**src/rtl/fifo_drain_ctrl_pkg.sv**
```systemverilog
// Shared defaults, widths and FSM encoding for the FIFO drain controller.
package fifo_drain_ctrl_pkg;

  localparam int unsigned WIDTH_DEF     = 32;
  localparam int unsigned RD_LAT_DEF    = 2;
  localparam int unsigned BUF_DEPTH_DEF = 4;
  localparam int unsigned LEN_W         = 8;

  typedef enum logic [1:0] {
    ST_IDLE  = 2'd0,
    ST_RUN   = 2'd1,
    ST_FLUSH = 2'd2,
    ST_DONE  = 2'd3
  } state_t;

  // Width of a counter that must hold 0..depth inclusive.
  function automatic int unsigned cnt_width(input int unsigned depth);
    return $clog2(depth + 1);
  endfunction

endpackage

```
**src/rtl/drain_obuf.sv**
```systemverilog
// Output buffer: DEPTH x WIDTH register file with push/pop and occupancy count.
// Ports:
//   clk, rst_n    clock, synchronous active-low reset
//   push, wdata   write a word at the tail
//   pop           retire the head word (ignored when empty)
//   head          current head word
//   count         number of stored words
module drain_obuf
  import fifo_drain_ctrl_pkg::*;
#(
  parameter int unsigned WIDTH = WIDTH_DEF,
  parameter int unsigned DEPTH = BUF_DEPTH_DEF
) (
  input  logic                        clk,
  input  logic                        rst_n,
  input  logic                        push,
  input  logic [WIDTH-1:0]            wdata,
  input  logic                        pop,
  output logic [WIDTH-1:0]            head,
  output logic [cnt_width(DEPTH)-1:0] count
);

  localparam int unsigned PTR_W = (DEPTH > 1) ? $clog2(DEPTH) : 1;
  localparam int unsigned CNT_W = cnt_width(DEPTH);

  logic [WIDTH-1:0] mem_q [DEPTH];
  logic [PTR_W-1:0] wptr_q;
  logic [PTR_W-1:0] rptr_q;
  logic [CNT_W-1:0] cnt_q;
  logic             do_pop;

  assign do_pop = pop && (cnt_q != '0);

  // Storage, pointers (natural power-of-two wrap) and occupancy.
  always_ff @(posedge clk) begin
    if (!rst_n) begin
      for (int i = 0; i < int'(DEPTH); i++) begin
        mem_q[i] <= '0;
      end
      wptr_q <= '0;
      rptr_q <= '0;
      cnt_q  <= '0;
    end else begin
      if (push) begin
        mem_q[wptr_q] <= wdata;
        wptr_q        <= wptr_q + PTR_W'(1);
      end
      if (do_pop) begin
        rptr_q <= rptr_q + PTR_W'(1);
      end
      case ({push, do_pop})
        2'b10:   cnt_q <= cnt_q + CNT_W'(1);
        2'b01:   cnt_q <= cnt_q - CNT_W'(1);
        default: cnt_q <= cnt_q;
      endcase
    end
  end

  assign head  = mem_q[rptr_q];
  assign count = cnt_q;

endmodule

```
**src/rtl/fifo_drain_ctrl.sv**
```systemverilog
// Drains len words from an async FIFO read port into a small credit-managed
// output buffer and hands them downstream over a valid/ready interface.
// Ports:
//   clk, rst_n            read-side clock, synchronous active-low reset
//   start, len            begin a transfer of len words (taken in IDLE only)
//   abort                 stop issuing pops (RUN only)
//   rinc, rempty, rdata   FIFO read port; rdata valid RD_LAT edges after a pop
//   out_valid/ready/data  downstream word handshake
//   busy, done            activity flag and one-cycle end-of-transfer pulse
//   words_out             words delivered in the current or last transfer
module fifo_drain_ctrl
  import fifo_drain_ctrl_pkg::*;
#(
  parameter int unsigned WIDTH     = WIDTH_DEF,
  parameter int unsigned RD_LAT    = RD_LAT_DEF,
  parameter int unsigned BUF_DEPTH = BUF_DEPTH_DEF
) (
  input  logic             clk,
  input  logic             rst_n,
  input  logic             start,
  input  logic [LEN_W-1:0] len,
  input  logic             abort,
  output logic             rinc,
  input  logic             rempty,
  input  logic [WIDTH-1:0] rdata,
  output logic             out_valid,
  input  logic             out_ready,
  output logic [WIDTH-1:0] out_data,
  output logic             busy,
  output logic             done,
  output logic [LEN_W-1:0] words_out
);

  localparam int unsigned CNT_W = cnt_width(BUF_DEPTH);
  localparam int unsigned SUM_W = CNT_W + 1;

  state_t             state_q;
  state_t             state_d;
  logic [LEN_W-1:0]   len_q;
  logic [LEN_W-1:0]   issued_q;
  logic [LEN_W-1:0]   words_q;
  logic [RD_LAT-1:0]  pipe_q;
  logic [CNT_W-1:0]   inflight_q;
  logic [CNT_W-1:0]   buf_cnt;
  logic               load;
  logic               accept;
  logic               push;
  logic               pop;
  logic               credit_ok;

  // Words already popped but not yet delivered must fit in the buffer.
  assign credit_ok = ({1'b0, inflight_q} + {1'b0, buf_cnt}) < SUM_W'(BUF_DEPTH);

  // State register.
  always_ff @(posedge clk) begin
    if (!rst_n) begin
      state_q <= ST_IDLE;
    end else begin
      state_q <= state_d;
    end
  end

  // Next state and FSM-decoded outputs.
  always_comb begin
    state_d = state_q;
    rinc    = 1'b0;
    busy    = 1'b1;
    done    = 1'b0;
    load    = 1'b0;
    case (state_q)
      ST_IDLE: begin
        busy = 1'b0;
        if (start) begin
          load    = 1'b1;
          state_d = (len == '0) ? ST_DONE : ST_RUN;
        end
      end
      ST_RUN: begin
        rinc = (issued_q < len_q) && !abort && credit_ok;
        if ((issued_q == len_q) || abort) begin
          state_d = ST_FLUSH;
        end
      end
      ST_FLUSH: begin
        if ((inflight_q == '0) && (buf_cnt == '0)) begin
          state_d = ST_DONE;
        end
      end
      ST_DONE: begin
        done    = 1'b1;
        state_d = ST_IDLE;
      end
      default: state_d = ST_IDLE;
    endcase
  end

  assign accept    = rinc && !rempty;
  assign push      = pipe_q[RD_LAT-1];
  assign out_valid = (buf_cnt != '0);
  assign pop       = out_valid && out_ready;

  // In-flight pipe: one valid bit per accepted pop, aligned to rdata arrival.
  if (RD_LAT > 1) begin : g_pipe
    always_ff @(posedge clk) begin
      if (!rst_n) begin
        pipe_q <= '0;
      end else begin
        pipe_q <= {pipe_q[RD_LAT-2:0], accept};
      end
    end
  end else begin : g_pipe1
    always_ff @(posedge clk) begin
      if (!rst_n) begin
        pipe_q <= '0;
      end else begin
        pipe_q <= accept;
      end
    end
  end

  // Transfer length, issue/delivery counters and in-flight occupancy.
  always_ff @(posedge clk) begin
    if (!rst_n) begin
      len_q      <= '0;
      issued_q   <= '0;
      words_q    <= '0;
      inflight_q <= '0;
    end else begin
      if (load) begin
        len_q    <= len;
        issued_q <= '0;
        words_q  <= '0;
      end else begin
        if (accept) begin
          issued_q <= issued_q + LEN_W'(1);
        end
        if (pop) begin
          words_q <= words_q + LEN_W'(1);
        end
      end
      inflight_q <= inflight_q + CNT_W'(accept) - CNT_W'(push);
    end
  end

  drain_obuf #(
    .WIDTH (WIDTH),
    .DEPTH (BUF_DEPTH)
  ) u_obuf (
    .clk   (clk),
    .rst_n (rst_n),
    .push  (push),
    .wdata (rdata),
    .pop   (pop),
    .head  (out_data),
    .count (buf_cnt)
  );

  assign words_out = words_q;

endmodule

```
**config.mk**
```make
export PLATFORM = ihp-sg13g2
export DESIGN_NAME = fifo_drain_ctrl
export DESIGN_NICKNAME = d
export VERILOG_FILES = /design/src/rtl/fifo_drain_ctrl_pkg.sv /design/src/rtl/drain_obuf.sv /design/src/rtl/fifo_drain_ctrl.sv
export SDC_FILE = /design/constraint.sdc
export NUM_CORES = 1
export LEC_CHECK = 0
export BUFFER_PORTS_ARGS = -buffer_cell sg13g2_buf_4
export CORE_ASPECT_RATIO = 1.25
export CORE_MARGIN = 35
export CORE_UTILIZATION = 45
export CTS_CLUSTER_DIAMETER = 40
export DETAILED_ROUTE_END_ITERATION = 7
export PLACE_DENSITY = 0.75
export SLEW_MARGIN = 20
export SYNTH_ARGS = -nofsm -noshare
export SYNTH_HDL_FRONTEND = slang
export SYNTH_SLANG_ARGS = --single-unit
```
**constraint.sdc**
```tcl
create_clock -name clk -period 1.3 [get_ports clk]
set_clock_uncertainty 0.05 [all_clocks]
set_input_delay 0 -clock clk [delete_from_list [all_inputs] [get_ports clk]]
set_output_delay 0 -clock clk [all_outputs]
set_load 0.02 [all_outputs]
```
Word level (Yosys, flattened, before mapping). Memories as Yosys holds them, arrays and structs flattened. A register that Yosys moved wholly into a read port is not among the register bits. Cells that the tools add are included.

Register bits: 38. Latch bits: 0. RAM bits: 128. Bits in read-only memories: 0. Output and inout bits: 44. Memories kept: 1.

Add/sub/neg operators: 9. Multiply operators: 0. Divide/modulo/power cells: 0. Magnitude comparators: 2. Equal/unequal tests: 9. Shifts and indexed selects: 0. Muxes and demuxes: 20. Bitwise operators: 1. Reduce and logical (&&, ||, !) cells: 18.

Memories: u_obuf.mem_q (depth 4, bits a word 32, rd ports 1, clocked after memory_dff 1, wr ports 4, RTL line drain_obuf.sv:26) `logic [WIDTH-1:0] mem_q [DEPTH];`.

Operators by type and width (count): 2-to-1 mux 32 bit (1); OR reduction 32 bit (1); adder 8 x 1 -> 8 bit (second input constant) (2); 2-to-1 mux 2 bit (7); 2-to-1 mux 1 bit (10); equality test 8 bit (1); logical NOT 8 bit (1); < comparator 8 bit (1); one-hot mux 2 bit (4 select lines) (1); equality test 2 bit (second input constant) (3); logical AND 1 bit (6); logical NOT 3 bit (2); inequality test 2 bit (second input constant) (3); one-hot mux 3 bit (2 select lines) (1); adder 2 x 1 -> 2 bit (second input constant) (2); adder 3 x 3 -> 4 bit (1); equality test 2 x 1 -> 1 bit (second input constant) (2); < comparator 4 x 3 -> 1 bit (second input constant) (1); adder 3 x 1 -> 3 bit (1); adder 3 x 1 -> 3 bit (second input constant) (1); AND reduction 3 bit (1); nonzero test 3 bit (1); subtractor 3 x 1 -> 3 bit (1); subtractor 3 x 1 -> 3 bit (second input constant) (1); other kinds (6) (7).

Logic depth before layout (Yosys ltp). Gate-level depths: netlist (run 1).

Depth in word-level cells: 7. Gate-level depth with buffers: 9.

Cells and area by module. From an unflattened synthesis (run 1), not the netlist that was laid out.

Cell total of the unflattened synthesis: 814. Area total of the unflattened synthesis: 15448.3 um^2.

Modules (own cells, without submodules): drain_obuf (instances 1, cells each 613, area each 12158.9 um^2, seq. area each 6711.5 um^2); fifo_drain_ctrl (instances 1, cells each 201, area each 3289.4 um^2, seq. area each 1518.7 um^2).

Worst setup path before layout (run 1). No wires, ideal clock.

Path kind: flip-flop to flip-flop. From: register u_obuf.cnt_q[0] (netlist: u_obuf.count[0]). To: register words_q[7] (netlist: words_out[7]). Data arrival time: 1198 ps. Slack: -69 ps. Cell stages (with the launch flop): 10. Cells stage by stage: dfrbpq_1 > buf_16 > or3_2 > and2_2 > buf_8 > nand4_1 > nor3_2 > nand3_1 > xor2_1 > nor2_2.

Cells in the longest elaborated chain, start to end: 2.

RTL lines: start: declaration (RTL line drain_obuf.sv:29) `logic [CNT_W-1:0] cnt_q;`; start signal: assignment (RTL line drain_obuf.sv:52) `2'b10: cnt_q <= cnt_q + CNT_W'(1);`; start signal: assignment (RTL line drain_obuf.sv:53) `2'b01: cnt_q <= cnt_q - CNT_W'(1);`; start signal: assignment (RTL line drain_obuf.sv:54) `default: cnt_q <= cnt_q;`; nonzero test 3 bit (RTL line fifo_drain_ctrl.sv:99) `assign out_valid = (buf_cnt != '0);`; named net out_valid (RTL line fifo_drain_ctrl.sv:26) `output logic out_valid,`; logical AND 1 bit (RTL line fifo_drain_ctrl.sv:100) `assign pop = out_valid && out_ready;`; end signal: assignment (RTL line fifo_drain_ctrl.sv:138) `words_q <= words_q + LEN_W'(1);`; end: declaration (RTL line fifo_drain_ctrl.sv:41) `logic [LEN_W-1:0] words_q;`.

The timed path passes the listed nets, and every way through them passes these cells. A chain may end at the register's enable or synchronous reset.

Worst setup path in the final report (run 1).
From: register len_q[1]. To: output port rinc.

Cells in the longest elaborated chain, start to end: 4.

RTL lines: start: declaration (RTL line fifo_drain_ctrl.sv:39) `logic [LEN_W-1:0] len_q;`; start signal: assignment (RTL line fifo_drain_ctrl.sv:130) `len_q <= len;`; < comparator 8 bit (RTL line fifo_drain_ctrl.sv:79) `rinc = (issued_q < len_q) && !abort && credit_ok;`; logical AND 1 bit (2 in series) (RTL line fifo_drain_ctrl.sv:79); 2-to-1 mux 1 bit (RTL line fifo_drain_ctrl.sv:70) `case (state_q)`; end: declaration (RTL line fifo_drain_ctrl.sv:23) `output logic rinc,`.

Every way passes these cells.

==> results of run 1 <==
==> critical path, delay by kind of cell, from the launching register on <==
| family | cells | cell delay (ns) |
|---|---|---|
| and+or+nand+nor | 3 | 0.31 |
| buffers and inverters | 2 | 0.18 |
| DFF | 1 | 0.19 |
| AOI/OAI and AO/OA | 2 | 0.28 |
==> metrics by stage <==
step | utilization | power [mW]
after floorplan | - | 8.29
after global placement | 0.557 | 8.58
after detailed placement | 0.557 | 8.59
after CTS | 0.631 | 14.1
after global routing | 0.633 | 14.4
final | 0.633 | 14.0
==> cell usage in the layout, fill, tap and decap left out, types with 7 or more instances in the layout <==
| cell | Yosys | routed |
|---|---|---|
| buf_16 | 1 | 16 |
| mux4_1 | 32 | 32 |
| inv_1 | 76 | 84 |
| nor2_1 | 33 | 30 |
| tiehi | 1 | 168 |
| mux2_1 | 14 | 14 |
| nand3_1 | 41 | 41 |
| dlygate4sd3_1 | 0 | 45 |
| xnor2_1 | 14 | 14 |
| dfrbpq_1 | 168 | 161 |
| dfrbpq_2 | 0 | 7 |
| buf_4 | 2 | 93 |
| buf_1 | 53 | 83 |
| o21ai_1 | 99 | 99 |
| a21oi_1 | 7 | 7 |
| buf_8 | 4 | 43 |
| nand2b_1 | 9 | 9 |
| xor2_1 | 7 | 7 |
| a22oi_1 | 34 | 34 |
| and2_1 | 19 | 19 |
| nand2_1 | 146 | 145 |
| buf_2 | 0 | 19 |
==> power by group <==
group          internal [mW]  switching (mW)
clock                   3.67            1.69
sequential              7.13          0.0665
combinational          0.925           0.533
==> registers in the layout, summed over array words and instances (netlist names), named ones only <==
name           count
issued_q           8
state_q            2
u_obuf.mem_q     128
pipe_q             2
u_obuf.wptr_q      2
len_q              8
inflight_q         3
u_obuf.count       3
u_obuf.rptr_q      2
words_out          8
==> per-layer routing <==
layer   track usage  wire length, µm  up-vias
Metal1            -                -     3544
Metal5            0                0        -
Metal2        0.160            16900     2794
Metal3       0.0926            12100       59
Metal4     0.000478              286        0
==> synth_stat cells (all sizes together) <==
cell type,instances
nand3b,3
a21oi,8
and3,2
nor2b,10
a221oi,2
tiehi,1
xnor2,14
nand4,6
nand3,41
mux2,14
or3,1
mux4,32
a21o,1
buf,60
dfrbpq,168
nor4,9
nor3,6
o21ai,99
nor2,34
nand2b,9
inv,76
xor2,7
nand2,146
a22oi,34
or2,1
and2,20
==> final timing paths <==
kind	start	to	cells after the start
max	len_q[1]$_SDFFE_PN0P_	rinc	7
min	rdata[20]	u_obuf.mem_q[2][20]$_SDFFCE_PN0P_	4
max reg2reg	len_q[1]$_SDFFE_PN0P_	inflight_q[2]$_SDFF_PN0_	8
min reg2reg	pipe_q[0]$_SDFF_PN0_	pipe_q[1]$_SDFF_PN0_	1
==> repair_timing <==
item,in CTS,in global routing
hold endpoints to repair,153,0
endpoints found under the setup margin,41,39
hold buffers,45,0
pin swaps,8,14
setup buffers,2,7
gates resized for setup,10,8
==> area by class of cell <==
cell class                 count  area, µm²
fill                        1544      11700
sequential                   168       8240
multi-input combinational    499       5590
timing repair buffer         250       3100
clock buffer                  49       1500
tie                          168       1220
inverter                      76        414
clock inverter                 8       43.5
==> logic make-up after synthesis <==
family | Yosys count | synth area share
mux | 46 | 0.0998
xor+xnor | 21 | 0.0206
compound gates | 144 | 0.0939
other cells | 1 | 0.000492
simple gates | 288 | 0.162
buf+inv | 136 | 0.0655
flops | 168 | 0.557
==> metrics, run 1 <==
crit path max fanout 4; largest area contributor in the netlist dfrbpq_1; worst path cell trace nor2b_2 > a221oi_1 > nand4_1 > a21oi_2 > buf_2 > nor2_2 > buf_4; Tot GR Track Use 0.0615; unrepaired setup endpoints after global routing true; largest net degree at the start of global routing 17; Worst setup EP type output pin; Area Overhead vs Synth 36.2%; P_leak 877 nW; VDD IR max 0.0119 V; Largest stage delay, worst path 0.19 ns; Sink Count 168; Clock Path Buffers 3; fmax 0.729 GHz; CP Class register to output pin; minimum clock period 1.37 ns; final setup violating endpoints 8; Syn Std Cell Area 0.0148 mm²; Num CTS Buffers 49; post-synth cell types 36; clk root buf buf_8; routability cong. 0.520; Post-Syn Area per Cell 18.4 µm²; DR WL/cell 24.1 µm; Startpoint Class register; DP Wirelength 22.1 mm; Worst-Margin Slew 0.251 ns; worst hold path class input port to register; Initial DRT Pass Iterations 4; Hold Fails Final Rpt 0; dpl cells 1,109; H-tree levels 5; post-route ant nets 0; Slew HR 0.900; vias after detailed routing 6,397; Slowest cell on crit path dfrbpq_2; # Taps 0; IO Port Bufs 89; vias in the first global route 6,727; MaxCap Viol Count 0; final worst slack -0.0709 ns; row count 52; initial antenna violation count 0; Finished Layout Cells 1,218; register area share after synthesis 0.557; first-pass GRT wire length 45.6 mm; antenna fix cells 0; Die Ht 273 µm; Area contributors post-synth dfrbpq_1, mux4_1, nand2_1, o21ai_1, inv_1; I/O pin count 90; Setup TNS -0.355 ns; total wire length 29.3 mm; Place WS -0.0595 ns; drt drc 0; fin. max-slew vios 0; failing checks fanout limit, setup timing; crit share post-route 1.05; fin area 0.0201 mm²; Initial Util 0.464; Iteration-0 DRC Markers 269; Hold Slack 0.128 ns; via/cell ratio 5.25; Worst-path clk slew 0.03 ns; required time worst endpoint 1.25 ns; FF+latch count, synth 168; post-synthesis cell count 804; pwr dens 696 mW/mm²; nets 1,258; status finished, violations left; core box area 0.0318 mm²; GRT overflow 0; Synth top area share 0.557; max-fanout violation count 1; Arr. time, crit path 1.32 ns; R2R setup slack -0.06 ns; Post-DP Area 0.0177 mm²; Die Width 232 µm; CTS tree done; share of cells above drive strength 1 0.162; Worst-Skew Late Latency 0.37 ns; warning count from the yosys run 1; die area 0.0632 mm²
Power figures use the tool's default switching activity.
==> inputs of run 2 (changes only) <==
--- a/config.mk
+++ b/config.mk
@@ -5,10 +5,12 @@
 export SDC_FILE = /design/constraint.sdc
 export NUM_CORES = 1
 export LEC_CHECK = 0
+export ABC_AREA = 1
 export BUFFER_PORTS_ARGS = -buffer_cell sg13g2_buf_4
 export CORE_ASPECT_RATIO = 1.25
 export CORE_MARGIN = 35
 export CORE_UTILIZATION = 45
+export CTS_BUF_LIST = sg13g2_buf_4
 export CTS_CLUSTER_DIAMETER = 40
 export DETAILED_ROUTE_END_ITERATION = 7
 export PLACE_DENSITY = 0.75
==> metrics, run 2 <==
Top FF cell, synth dfrbpq_1; first-pass GRT wire length 48.0 mm; die area 0.0625 mm²; register area share after synthesis 0.567; I/O pin count 90; max-fanout violation count 1; Sink Count 168; initial antenna violation count 0; dpl cells 1,277; total wire length 32.6 mm; CTS tree done; crit share post-route 1.07; post-route ant nets 0; reg2reg end issued_q[6]$_SDFFE_PP0P_; Internal Pwr Total 10.6 mW; fillers 1,535; R2R setup slack -0.09 ns; worst hold path class input port to register; P_leak 828 nW; Reg2Reg Depth 13; Seq pwr share 0.541; Tot GR Track Use 0.0650; Syn Std Cell Area 0.0145 mm²; DP Wirelength 23.4 mm; count leader, synth nand2_1; largest net degree at the start of global routing 17; clk root buf buf_4; sw frac 0.225; Post-DP Area 0.0175 mm²; VDD IR max 0.00942 V; most common cell after layout, fill and taps aside nand2_1; Area contributors post-synth dfrbpq_1, nand2_1, o21ai_1, a21oi_1, inv_1; commonest non-fill, non-tap cells in the layout nand2_1, tiehi, dfrbpq_1; Die Ht 271 µm; minimum clock period 1.39 ns; final worst slack -0.0900 ns; Worst Hold Depth 4; vias in the first global route 7,333; Initial Util 0.461; Psw 3.07 mW; crit path max fanout 4; min-delay src rdata[10]; Clock Path Buffers 3; CP startpoint state_q[1]$_SDFFE_PN0P_; max reg flops 128; via/cell ratio 5.25; drt drc 0; fmax 0.719 GHz; Metal2 Routed Length 18.2 mm; H-tree levels 5; Synth top area share 0.567; FF+latch count, synth 168; # Taps 0; row count 52; final setup violating endpoints 7; Startpoint Class register; GRT overflow 0; Hold Fails Final Rpt 0; IO Port Bufs 89; Worst-Skew Late Latency 0.40 ns; warning count from the yosys run 1; Worst-path clk slew 0.05 ns; routability cong. 0.515; Worst-Margin Slew 0.264 ns; largest area contributor in the netlist dfrbpq_1; Die Width 231 µm; Iteration-0 DRC Markers 322; post-synthesis cell count 960; required time worst endpoint 1.52 ns; vias after detailed routing 7,354; MaxCap Viol Count 0; Crit Reg-Reg Startpoint state_q[1]$_SDFFE_PN0P_; Arr. time, crit path 1.61 ns; nets 1,441; Area Overhead vs Synth 41.9%; fin. max-slew vios 0; Metal3 wire len 13.5 mm; DR WL/cell 23.3 µm; Num CTS Buffers 49; post-synth cell types 28; failing checks fanout limit, setup timing; clock power share 0.197; most frequent cells after synthesis nand2_1, dfrbpq_1, o21ai_1; share of cells above drive strength 1 0.248; status finished, violations left; Initial DRT Pass Iterations 4; Worst setup EP type register; Hold Slack 0.0990 ns; fin util 0.654; Finished Layout Cells 1,401; antenna fix cells 0; unrepaired setup endpoints after global routing true; pwr dens 662 mW/mm²; worst hold endpoint u_obuf.mem_q[2][10]$_SDFFCE_PN0P_; Post-Syn Area per Cell 15.1 µm²; core box area 0.0315 mm²; Detail Route Metal4 WL 906 µm; Slew HR 0.895; fin area 0.0206 mm²; CP Class register to register; Top reg by flops u_obuf.mem_q; combinational power share 0.261
[run 2: per-stage QoR]
stage               worst slack, ns  power, mW  setup TNS, ns
global route                 -0.200       14.2          -3.21
detailed placement          -0.0959       9.49         -0.392
global placement            -0.0454       9.46        -0.0969
CTS                         -0.0685       12.5         -0.284
finish                      -0.0900       13.6         -0.433
floorplan                   0.00520       8.54              0
[run 2: logic make-up (layout without fill, tap and decap cells)]
logic type	Yosys count	after routing	synth area share
buf+inv	194	468	0.0819
simple gates	328	328	0.176
other cells	1	168	0.000500
xor+xnor	5	5	0.00500
flops	168	168	0.567
compound gates	264	264	0.169
[run 2: worst max path at each step]
stage	slack, ns	cells past startpoint	end
floorplan	0.005	17	words_out[7]$_SDFFE_PP0P_
global placement	-0.05	13	issued_q[7]$_SDFFE_PP0P_
detailed placement	-0.1	13	inflight_q[2]$_SDFF_PN0_
CTS	-0.07	13	issued_q[7]$_SDFFE_PP0P_
global route	-0.20	13	issued_q[7]$_SDFFE_PP0P_
finish	-0.09	13	issued_q[6]$_SDFFE_PP0P_
[run 2: layout make-up]
| cell class | count | area (µm²) | share of cell area |
|---|---|---|---|
| Clock inverter | 8 | 43.5 | 0.00211 |
| Timing Repair Buffer | 269 | 3980 | 0.193 |
| Sequential cell | 168 | 8240 | 0.400 |
| Clock buffer | 49 | 711 | 0.0345 |
| Multi-Input combinational cell | 597 | 5550 | 0.270 |
| Inverter | 142 | 840 | 0.0408 |
| Tie cell | 168 | 1220 | 0.0592 |
[run 2: critical path: stages (launching register included)]
cell,delay [ns]
dfrbpq_2,0.22
inv_8,0.02
nand3b_1,0.12
nor2_2,0.08
nand2_2,0.05
nor2_2,0.06
nand3_1,0.17
nor2b_2,0.09
nand2_2,0.07
nor2_2,0.09
nand2_2,0.08
inv_2,0.05
nor2_2,0.03
nor3_2,0.08
[run 2: per-layer routing]
| metal | part of all wire | track usage |
|---|---|---|
| Metal5 | 0 | 0 |
| Metal4 | 0.028 | 0 |
| Metal3 | 0.41 | 0.0994 |
| Metal2 | 0.56 | 0.168 |
[run 2: power groups by stage]
stage	sequential [mW]	combinational, mW	clock [mW]
after global placement	7.45	2.01	0
after CTS	7.37	2.43	2.73
after global routing	7.38	3.81	2.96
after floorplan	7.43	1.11	0
after detailed placement	7.46	2.03	0
final	7.38	3.56	2.69
[run 2: timing repair]
action | in CTS | in global routing
hold buffers | 44 | 1
setup endpoints to repair | 44 | 57
setup buffers | 14 | 21
hold endpoints to repair | 159 | 11
resized for setup | 53 | 170
pin swaps | 15 | 41
